--- src/rtl/pipe_pkg.sv ---
// Shared definitions for the pipeline control block: FSM encoding,
// default mul/div latency and a saturating down-count helper.
package pipe_pkg;

    typedef enum logic {
        RUN     = 1'b0,
        MD_BUSY = 1'b1
    } pipe_state_e;

    localparam int MD_LATENCY_DEF = 32;

    // Decrement an 8-bit count, holding at zero instead of wrapping.
    function automatic logic [7:0] sat_dec(input logic [7:0] value);
        logic [7:0] result;
        if (value == 8'd0) begin
            result = 8'd0;
        end else begin
            result = value - 8'd1;
        end
        return result;
    endfunction

endpackage

--- src/rtl/perf_counter.sv ---
// Free-running event counter with synchronous clear and increment enable.
// Wraps modulo 2^CNT_W.
module perf_counter #(
    parameter int CNT_W = 32
) (
    input  logic             clk,
    input  logic             clr,
    input  logic             inc,
    output logic [CNT_W-1:0] cnt
);

    // Count qualifying events; clear has priority over increment.
    always_ff @(posedge clk) begin
        if (clr) begin
            cnt <= '0;
        end else if (inc) begin
            cnt <= cnt + CNT_W'(1);
        end else begin
            cnt <= cnt;
        end
    end

endmodule

--- src/rtl/pipeline_ctrl.sv ---
// Pipeline stall/flush controller. Decodes memory waits, multi-cycle
// mul/div occupancy, load-use hazards and taken jumps into per-stage
// register enables and bubble inserts, and counts stall/flush cycles.
// The enables/flushes are decoded from the current-cycle requests so the
// stage registers react in the same cycle the condition is seen.
module pipeline_ctrl
    import pipe_pkg::*;
#(
    parameter int MD_LATENCY = MD_LATENCY_DEF,
    parameter int CNT_W      = 32
) (
    input  logic             clk,
    input  logic             rst,
    input  logic             hazard_stall,
    input  logic             ID_jumpTaken,
    input  logic             EX_mdStart,
    input  logic             MEM_memReq,
    input  logic             mem_ready,
    output logic             PC_en,
    output logic             IFID_en,
    output logic             IDEX_en,
    output logic             EXMEM_en,
    output logic             MEMWB_en,
    output logic             IFID_flush,
    output logic             IDEX_flush,
    output logic             EXMEM_flush,
    output logic             MEMWB_flush,
    output logic             md_done,
    output logic [CNT_W-1:0] stall_cnt,
    output logic [CNT_W-1:0] flush_cnt
);

    localparam logic [7:0] MD_LOAD = 8'(MD_LATENCY - 1);

    pipe_state_e state_r;
    logic [7:0]  md_cnt_r;
    logic        memwait_s;
    logic        md_start_s;
    logic        md_done_s;

    assign memwait_s  = MEM_memReq & ~mem_ready;
    assign md_start_s = (state_r == RUN) & EX_mdStart & ~memwait_s;
    assign md_done_s  = (state_r == MD_BUSY) & (md_cnt_r == 8'd0) & ~memwait_s;

    // FSM: track mul/div occupancy and its remaining busy cycles.
    always_ff @(posedge clk) begin
        if (rst) begin
            state_r  <= RUN;
            md_cnt_r <= 8'd0;
        end else begin
            case (state_r)
                RUN: begin
                    if (md_start_s) begin
                        state_r  <= MD_BUSY;
                        md_cnt_r <= MD_LOAD;
                    end else begin
                        state_r  <= RUN;
                        md_cnt_r <= md_cnt_r;
                    end
                end
                MD_BUSY: begin
                    md_cnt_r <= sat_dec(md_cnt_r);
                    if (md_done_s) begin
                        state_r <= RUN;
                    end else begin
                        state_r <= MD_BUSY;
                    end
                end
                default: begin
                    state_r  <= RUN;
                    md_cnt_r <= 8'd0;
                end
            endcase
        end
    end

    // Output decode: reset, then memory wait, then mul/div freeze, then
    // normal flow with hazard stall taking precedence over a taken jump.
    always_comb begin
        PC_en       = 1'b1;
        IFID_en     = 1'b1;
        IDEX_en     = 1'b1;
        EXMEM_en    = 1'b1;
        MEMWB_en    = 1'b1;
        IFID_flush  = 1'b0;
        IDEX_flush  = 1'b0;
        EXMEM_flush = 1'b0;
        MEMWB_flush = 1'b0;
        md_done     = 1'b0;
        if (rst) begin
            PC_en       = 1'b0;
            IFID_en     = 1'b0;
            IDEX_en     = 1'b0;
            EXMEM_en    = 1'b0;
            MEMWB_en    = 1'b0;
            IFID_flush  = 1'b1;
            IDEX_flush  = 1'b1;
            EXMEM_flush = 1'b1;
            MEMWB_flush = 1'b1;
        end else if (memwait_s) begin
            // Whole pipe holds; the access in MEM is not retired yet.
            PC_en       = 1'b0;
            IFID_en     = 1'b0;
            IDEX_en     = 1'b0;
            EXMEM_en    = 1'b0;
            MEMWB_en    = 1'b0;
            MEMWB_flush = 1'b1;
        end else if (md_start_s || ((state_r == MD_BUSY) && !md_done_s)) begin
            // Front end holds behind the mul/div; older work drains.
            PC_en       = 1'b0;
            IFID_en     = 1'b0;
            IDEX_en     = 1'b0;
            EXMEM_en    = 1'b0;
            EXMEM_flush = 1'b1;
        end else begin
            md_done = md_done_s;
            if (hazard_stall) begin
                PC_en      = 1'b0;
                IFID_en    = 1'b0;
                IDEX_en    = 1'b0;
                IDEX_flush = 1'b1;
            end else if (ID_jumpTaken) begin
                IFID_en    = 1'b0;
                IFID_flush = 1'b1;
            end else begin
                PC_en = 1'b1;
            end
        end
    end

    perf_counter #(.CNT_W(CNT_W)) u_stall_cnt (
        .clk (clk),
        .clr (rst),
        .inc (~PC_en),
        .cnt (stall_cnt)
    );

    perf_counter #(.CNT_W(CNT_W)) u_flush_cnt (
        .clk (clk),
        .clr (rst),
        .inc (IFID_flush | IDEX_flush),
        .cnt (flush_cnt)
    );

endmodule

--- config.mk ---
export PLATFORM = ihp-sg13g2
export DESIGN_NAME = pipeline_ctrl
export DESIGN_NICKNAME = d
export VERILOG_FILES = /design/src/rtl/pipe_pkg.sv /design/src/rtl/perf_counter.sv /design/src/rtl/pipeline_ctrl.sv
export SDC_FILE = /design/constraint.sdc
export NUM_CORES = 1
export LEC_CHECK = 0
export BUFFER_PORTS_ARGS = -buffer_cell sg13g2_buf_2
export CAP_MARGIN = 20
export CELL_PAD_IN_SITES_DETAIL_PLACEMENT = 1
export CELL_PAD_IN_SITES_GLOBAL_PLACEMENT = 2
export CORE_MARGIN = 20
export CORE_UTILIZATION = 35
export CTS_BUF_LIST = sg13g2_buf_8
export DETAILED_ROUTE_END_ITERATION = 12
export PLACE_DENSITY_LB_ADDON = 0.1
export SETUP_SLACK_MARGIN = 0.05
export SYNTH_ARGS = -nofsm -noshare
export SYNTH_HDL_FRONTEND = slang
export SYNTH_SLANG_ARGS = --single-unit
--- constraint.sdc ---
create_clock -name clk -period 1.9 [get_ports clk]
set_input_delay 0.19 -clock clk [delete_from_list [all_inputs] [get_ports clk]]
set_output_delay 0.19 -clock clk [all_outputs]
set_load 0.005 [all_outputs]
# Word-level counts from Yosys, hierarchy flattened
# Index checks and enable logic that the tools add are counted.
[word_totals]
regBits = 73
in_bits = 7
output_inout_bits = 74
wordCells = 58
[op_classes]
add_sub_neg = 3
n_eq_ne = 1
muxes = 37
n_bitwise = 9
n_reduce_logical = 4
[op_table]
columns = ["cell", "n"]
rows = [
  ["$add A32 B1 Y32 const B", 2],
  ["$mux W1", 33],
  ["$mux W8", 2],
  ["$pmux W8 S2", 1],
  ["$logic_not A8 Y1", 1],
  ["$sub A8 B1 Y8 const B", 1],
  ["$and A1 B1 Y1", 5],
  ["$not A1 Y1", 3],
  ["$ne A2 B2 Y1 const B", 1],
  ["$pmux W1 S2", 1],
  ["$logic_and A1 B1 Y1", 1],
  ["$logic_not A1 Y1", 1],
  ["$logic_or A1 B1 Y1", 1],
  ["$or A1 B1 Y1", 1],
]

# Depth between registers and ports, before layout
# Gate-level depths: netlist (run 1).
[depth]
depth_word = 11
ltp_mapped = 9
mapped_depth_nobuf = 5

# Hierarchy
# Synthesis (run 1) repeated with hierarchy kept, for this count alone.
[hier_totals]
hier_cells = 446
area_unflattened_um2 = 7377.4
[by_module_without_submodules]
columns = ["mod", "n_inst", "cells_per_inst", "area_per_inst_um2", "seq_area_each_um2"]
rows = [
  ["perf_counter", 2, 184, 3129.8, 1567.6],
  ["pipeline_ctrl", 1, 78, 1117.7, 440.9],
]

# Least setup slack after synthesis (run 1)
# Ideal clock, no wire load.
[synth_timing]
path_type = "register to register"
startpoint = "register u_stall_cnt.cnt[17]"
endpoint = "register u_stall_cnt.cnt[29]"
setup_time_ns = 0.122
arrival_time_ns = 1.186
t_required_ns = 1.778
setup_slack_ns = 0.592
stages_incl_launch_ff = 7
n_path_buf = 1
synth_period_minus_slack_ns = 1.308
path_cell_list = "dfrbpq_1 -> and4_2 -> and4_1 -> buf_8 -> nand4_1 -> nor4_1 -> mux2_1"
[synth_via]
elab_chain_cells = 1
[synth_rtl]
columns = ["element", "line_no", "source"]
rows = [
  ["start, declared", "perf_counter.sv:9", "output logic [CNT_W-1:0] cnt"],
  ["start signal, assigned", "perf_counter.sv:17", "cnt <= cnt + CNT_W'(1);"],
  ["start signal, assigned", "perf_counter.sv:19", "cnt <= cnt;"],
  ["$add A32 B1 Y32", "perf_counter.sv:17", ""],
]
# Every way passes these cells.
# A chain may end at the register's enable or synchronous reset.

# Worst setup path after layout (run 1)
[layout_timing]
startpoint = "register md_cnt_r[2]"
endpoint = "output port IFID_en"
[layout_via]
elab_chain_cells = 9
[layout_rtl]
columns = ["element", "line_no", "source"]
rows = [
  ["start, declared", "pipeline_ctrl.sv:36", "logic [7:0] md_cnt_r;"],
  ["start signal, assigned", "pipeline_ctrl.sv:58", "md_cnt_r <= md_cnt_r;"],
  ["start signal, assigned", "pipeline_ctrl.sv:62", "md_cnt_r <= sat_dec(md_cnt_r);"],
  ["$logic_not A8 Y1", "pipeline_ctrl.sv:43", "assign md_done_s = (state_r == MD_BUSY) & (md_cnt_r == 8'd0) & ~memwait_s;"],
  ["$and A1 B1 Y1 (2 in a row)", "pipeline_ctrl.sv:43", ""],
  ["$logic_not A1 Y1", "pipeline_ctrl.sv:108", "end else if (md_start_s || ((state_r == MD_BUSY) && !md_done_s)) begin"],
  ["$logic_and A1 B1 Y1", "pipeline_ctrl.sv:108", ""],
  ["$logic_or A1 B1 Y1", "pipeline_ctrl.sv:108", ""],
  ["$mux W1", "pipeline_ctrl.sv:108", ""],
  ["$mux W1", "pipeline_ctrl.sv:100", "end else if (memwait_s) begin"],
  ["$mux W1", "pipeline_ctrl.sv:90", "if (rst) begin"],
  ["end, declared", "pipeline_ctrl.sv:20", "output logic IFID_en,"],
]
# Every way passes these cells.

==> impl_metrics.ini, run 1 <==
[yosys]
seq_area_frac_synth_pct = 44.28
yosys-top-cells-area = dfrbpq_1 (44%), mux2_1 (9.9%), nor2_1 (6.1%)
syn_inst = 500
synth_seq_cells = 73
ys_warn_count = 1
syn_area_per_cell_um2 = 16.15
synth_cell_types = 35
synth_top_area_share_pct = 44.28
synth_top_area_cell = dfrbpq_1
synthesis.area_mm2 = 0.008076

[detailed_routing]
firstDrtPassIters = 4
ant_nets = 0
drc_errors = 0
wirelength_um = 16700
wl_metal2_um = 9711
drtIter0Drc = 184
top_layer = Metal4
routedWlPerCell_um = 24.31
dr_wl_metal4_um = 120
vias = 3867
viasPerCell = 5.629
metal3_length_um = 6867

[power]
cellPowerDensity_mw_per_mm2 = 353.7
p_leak_nw = 767.6
ir_drop_mv = 7.861
p_int_mw = 2.847
sw_frac_of_total_pct = 17.21
p_sw_uw = 592.0
power.total_mw = 3.440
p_comb_share_pct = 6.1
seqPwrFrac_pct = 62.0
p_clk_share_pct = 31.9

[floorplan]
tapCellCount = 0
fp-row-count = 39
die_w_um = 191.9
die_h_um = 191.9
die_area_mm2 = 0.03683
io_pins = 81
core-area_mm2 = 0.02236
start_util_pct = 36.12

[global_route]
track_usage_pct = 6.308
grt_max_degree = 17
grt_pass1_vias = 4063
overflow = 0
antenna_found_initial = 0
grt_pass1_wl_um = 26740

[timing]
setup_slack_ps = 344.4
fin_setup_tns_ps = 0
drv_fanout = 1
slew_headroom_pct = 78.73
timing.fmax_mhz = 642.9
drv_slew = 0
finClkSkew_ps = 4.121
setup_viol = 0
hold_violations = 0
period_needed_ps = 1556
hold_ws_ps = 209.7
post-route-period-util_pct = 81.87
rsz0062_at_grt = no
tightest_slew_ps = 533.3

[outcome]
status = finished, violations left
violations = fanout limit

[place]
place_ws_ps = 319.0
io_buffers = 80
gp_congestion = 0.5025
hpwl_um = 13140
place_area_mm2 = 0.009286
dp_cells = 663

[layout]
fin_nets = 689
finalCoreUtilization_pct = 43.49
synthToLayoutAreaGrowth_pct = 20.42
drive_gt1_share_pct = 17.47
final_cells = 687
final_cell_area_mm2 = 0.009725
antenna_cells = 0

[worst_setup_path]
cp-start-kind = flop
arrival_ps = 1370
critPathKind = reg2out
cp_max_fo = 7
worstPathRequired_ps = 1710
r2r_slack_ps = 400
crit_path_end_kind = output port

[clock_tree]
numCtsBuffers = 17
htreeDepth = 4
clock_latency_ps = 230
cts_setup_buffers = 0
clockRootBuffer = buf_8
cts_hold_buf = 0
cts_buffer_depth = 2
cts.sinks = 73
ctsResizeCount = 0
cts_tree = done
cts.reportedPaths.clkPinSlew_ps = 30

[run]
cap_violations = 0

[hold_path]
hold_path.class = in2reg
per-layer routing:
metal | up-vias | track usage (%)
Metal5 | - | 0
Metal3 | 38 | 9.300
Metal2 | 1718 | 16.80
Metal4 | 0 | 0
Metal1 | 2111 | -
layout by cell type (no fill, tap or decap), types with 25 or more instances in the layout:
cell      count
inv_1        26
tiehi        73
o21ai_1      25
dfrbpq_1     73
a21oi_1      25
nor2_1       68
buf_2        82
nor2b_1      42
buf_1        45
mux2_1       44
worst paths after layout:
check / end / cells past startpoint / start
max: IFID_en / 6 / md_cnt_r[2]
min: state_r / 4 / mem_ready
max reg2reg: u_flush_cnt.cnt[27] / 6 / md_cnt_r[2]
min reg2reg: md_cnt_r[7] / 2 / md_cnt_r[7]
power groups by stage:
stage | clock network, mW | logic, mW | registers (mW)
after floorplan | 0 | 0.164 | 2.14
after global placement | 0 | 0.204 | 2.15
after detailed placement | 0 | 0.209 | 2.15
after CTS | 1.14 | 0.210 | 2.13
after global routing | 1.20 | 0.238 | 2.14
final | 1.10 | 0.208 | 2.13
kinds of logic after synthesis:
kind of cell	after synthesis	synth area share, %
AND/OR/NAND/NOR	264	31.61
flip-flops	73	44.28
AO/OA/AOI/OAI	59	7.054
buffers and inverters	58	6.897
multiplexers	44	9.886
XOR/XNOR	1	0.1797
other	1	0.08987
worst max-delay path, cell delays in order (launching register included):
cell      delay [ps]
dfrbpq_1         230
nor4_2           190
nand4_1          210
a21oi_2          200
buf_8            130
nor2b_1           90
buf_2             80
synth_stat cells:
| master | n |
|---|---|
| dfrbpq_1 | 73 |
| nor2_1 | 68 |
| mux2_1 | 44 |
| nor2b_1 | 42 |
| a21oi_1 | 25 |
| o21ai_1 | 25 |
| buf_1 | 24 |
| nand2_1 | 23 |
| nor4_1 | 22 |
| nor3_1 | 21 |
| inv_1 | 19 |
| nand4_1 | 19 |
| or3_1 | 19 |
| nand3_1 | 16 |
| buf_8 | 8 |
| nor4_2 | 8 |
| buf_4 | 5 |
| a21o_1 | 4 |
| and4_1 | 4 |
| nand2b_1 | 4 |
| or2_1 | 4 |
| and3_1 | 3 |
| nor3_2 | 3 |
| a221oi_1 | 2 |
| a22oi_1 | 2 |
| buf_2 | 2 |
| nand2_2 | 2 |
| nor2_2 | 2 |
| a21oi_2 | 1 |
| and2_1 | 1 |
| and4_2 | 1 |
| nor2b_2 | 1 |
| or4_1 | 1 |
| tiehi | 1 |
| xnor2_1 | 1 |
state kept, by name, summed over array words and instances, names as in the netlist:
register and count:
u_stall_cnt.cnt 32, md_cnt_r 8, state_r 1, u_flush_cnt.cnt 32
final cells by class:
type	count	area, um^2
Timing Repair Buffer	130	1141
Clock inverter	7	38.10
Clock buffer	17	401.0
Fill cell	1610	12640
Tie cell	73	529.8
Sequential cell	73	3576
Inverter	19	103.4
Multi-Input combinational cell	368	3935
No activity file was read; power rests on OpenSTA's default activity.
==> inputs of run 2 (changes only) <==
- clock period: 1.9 -> 1.3 ns (I/O delays scaled with it)
==> run 2 against run 1 <==
Net effect:
- the flow finishes with violations (fanout limit, setup timing)
- critical path depth increased by 1
- power increased by 53%
- first-iteration DRC count increased by 11%
- highest routed layer unchanged
- non-clock buffer count increased by 96
- setup slack got worse by 400 ps
==> impl_metrics.ini, run 2 (synthesized netlist as in run 1, its figures left out) <==
[layout]
final_common_cell = buf_1
finalCoreUtilization_pct = 51.05
final_cells = 791
drive_gt1_share_pct = 27.18
mostFrequentLayoutCells = buf_1 (106), buf_2 (94), tiehi (73)
reg.largest.list = u_flush_cnt.cnt (32), u_stall_cnt.cnt (32), md_cnt_r (8)
fin_nets = 785
antenna_cells = 0
synthToLayoutAreaGrowth_pct = 41.36

[clock_tree]
cts_buffer_depth = 2
cts.reportedPaths.clkPinSlew_ps = 30
cts.sinks = 73
numCtsBuffers = 17
clock_latency_ps = 230
cts_tree = done
htreeDepth = 4
clockRootBuffer = buf_8

[timing]
post-route-period-util_pct = 104.5
drv_fanout = 1
slew_headroom_pct = 91.10
hold_violations = 0
rsz0062_at_grt = yes
tightest_slew_ps = 223.2
period_needed_ps = 1359
setup_slack_ps = -58.94
drv_slew = 0
setup_viol = 18
finClkSkew_ps = 8.455
timing.fmax_mhz = 735.9

[worst_setup_path]
worst-path-buf-inv = 3
cp_slowest_cell = nand4_1
r2r_slack_ps = -60
arrival_ps = 1230
critPathTopFamily = simple AND/OR/NAND/NOR gates
slowest_delay_ps = 210
cp_max_fo = 4
cp-start-kind = flop
critPathKind = reg2out
crit_path_cell_trace = nor4_2 -> nand4_1 -> a21oi_2 -> buf_8 -> buf_16 -> nor2b_1 -> buf_2
worstPathRequired_ps = 1170
crit_path_end_kind = output port

[global_route]
track_usage_pct = 6.728
grt_max_degree = 17
grt_pass1_wl_um = 28550
overflow = 0
grt_pass1_vias = 4395
antenna_found_initial = 0

[outcome]
status = finished, violations left
violations = fanout limit, setup timing

[place]
dp_cells = 724
gp_congestion = 0.4967
hpwl_um = 14180
io_buffers = 80

[floorplan]
die_h_um = 191.9
core-area_mm2 = 0.02236
fp-row-count = 39
die_area_mm2 = 0.03683
start_util_pct = 36.12
io_pins = 81
die_w_um = 191.9
tapCellCount = 0

[run]
cap_violations = 0

[detailed_routing]
metal3_length_um = 7301
firstDrtPassIters = 4
wirelength_um = 18490
wl_metal2_um = 11060
vias = 4179
viasPerCell = 5.283
ant_nets = 0
dr_wl_metal4_um = 124
routedWlPerCell_um = 23.37
drtIter0Drc = 205
drc_errors = 0

[power]
p_leak_nw = 675.9
p_int_mw = 4.316
p_comb_share_pct = 9.6
sw_frac_of_total_pct = 17.90
ir_drop_mv = 9.197
cellPowerDensity_mw_per_mm2 = 460.6
seqPwrFrac_pct = 59.1
p_sw_uw = 941.3
p_clk_share_pct = 31.3

[hold_path]
hold_path.class = in2reg
[run 2: cell types whose count changed in the layout (fill, tap and decap cells not counted), sizes merged]
| cell | previous run | this run |
|---|---|---|
| inv | 26 | 34 |
| buf | 147 | 243 |
[run 2: metal layers]
metal	global-route usage, %	vias to the layer above	share of wire [%]
Metal5	0	-	0
Metal4	0	0	0.67
Metal3	9.857	34	39
Metal2	18.00	1832	60
Metal1	-	2313	-
[run 2: cell type report]
type,count,area (um^2)
Tie cell,73,529.8
Inverter,19,103.4
Fill cell,1552,10940
Multi-Input combinational cell,368,4269
Clock inverter,15,81.65
Clock buffer,17,401.0
Sequential cell,73,3605
Timing Repair Buffer,226,2426
[run 2: repair_timing]
action | in CTS | in global routing
hold buffers | 0 | 0
pin swaps | 20 | 49
resized for setup | 28 | 82
setup buffers | 16 | 22
endpoints found under the setup margin | 40 | 69
[run 2: metrics by stage]
step	worst slack [ps]	hold slack (ps)	power [mW]	setup TNS, ps	area [um^2]
global placement	-18.69	301.0	3.478	-23.86	9803
finish	-58.94	208.2	5.258	-559.6	11420
floorplan	18.98	273.4	3.374	0	8617
detailed placement	-49.25	313.6	3.492	-287.7	9803
global route	-142.3	210.1	5.454	-3911	11420
CTS	-46.92	189.0	5.209	-517.5	10640
[run 2: path summary, 6_finish.rpt]
check                                          from                  end  cells past startpoint
worst min register to register  u_flush_cnt.cnt[18]  u_flush_cnt.cnt[18]                      2
worst min-delay path                      mem_ready              state_r                      5
worst max-delay path                    md_cnt_r[5]              IFID_en                      7
worst max register to register          md_cnt_r[5]  u_flush_cnt.cnt[30]                      9
[run 2: tightest hold or removal path: stages]
cell and delay, ps:
buf_2 60, nor2b_2 40, buf_1 80, nor2_1 60
nor3_1 40
[run 2: power groups by stage]
stage          Sequential, mW  Clock (mW)  Combinational, mW
3_3_place_gp             3.13           0              0.347
3_5_place_dp             3.13           0              0.360
2_1_floorplan            3.13           0              0.240
6_report                 3.11        1.65              0.502
5_1_grt                  3.11        1.79              0.552
4_1_cts                  3.10        1.70              0.407
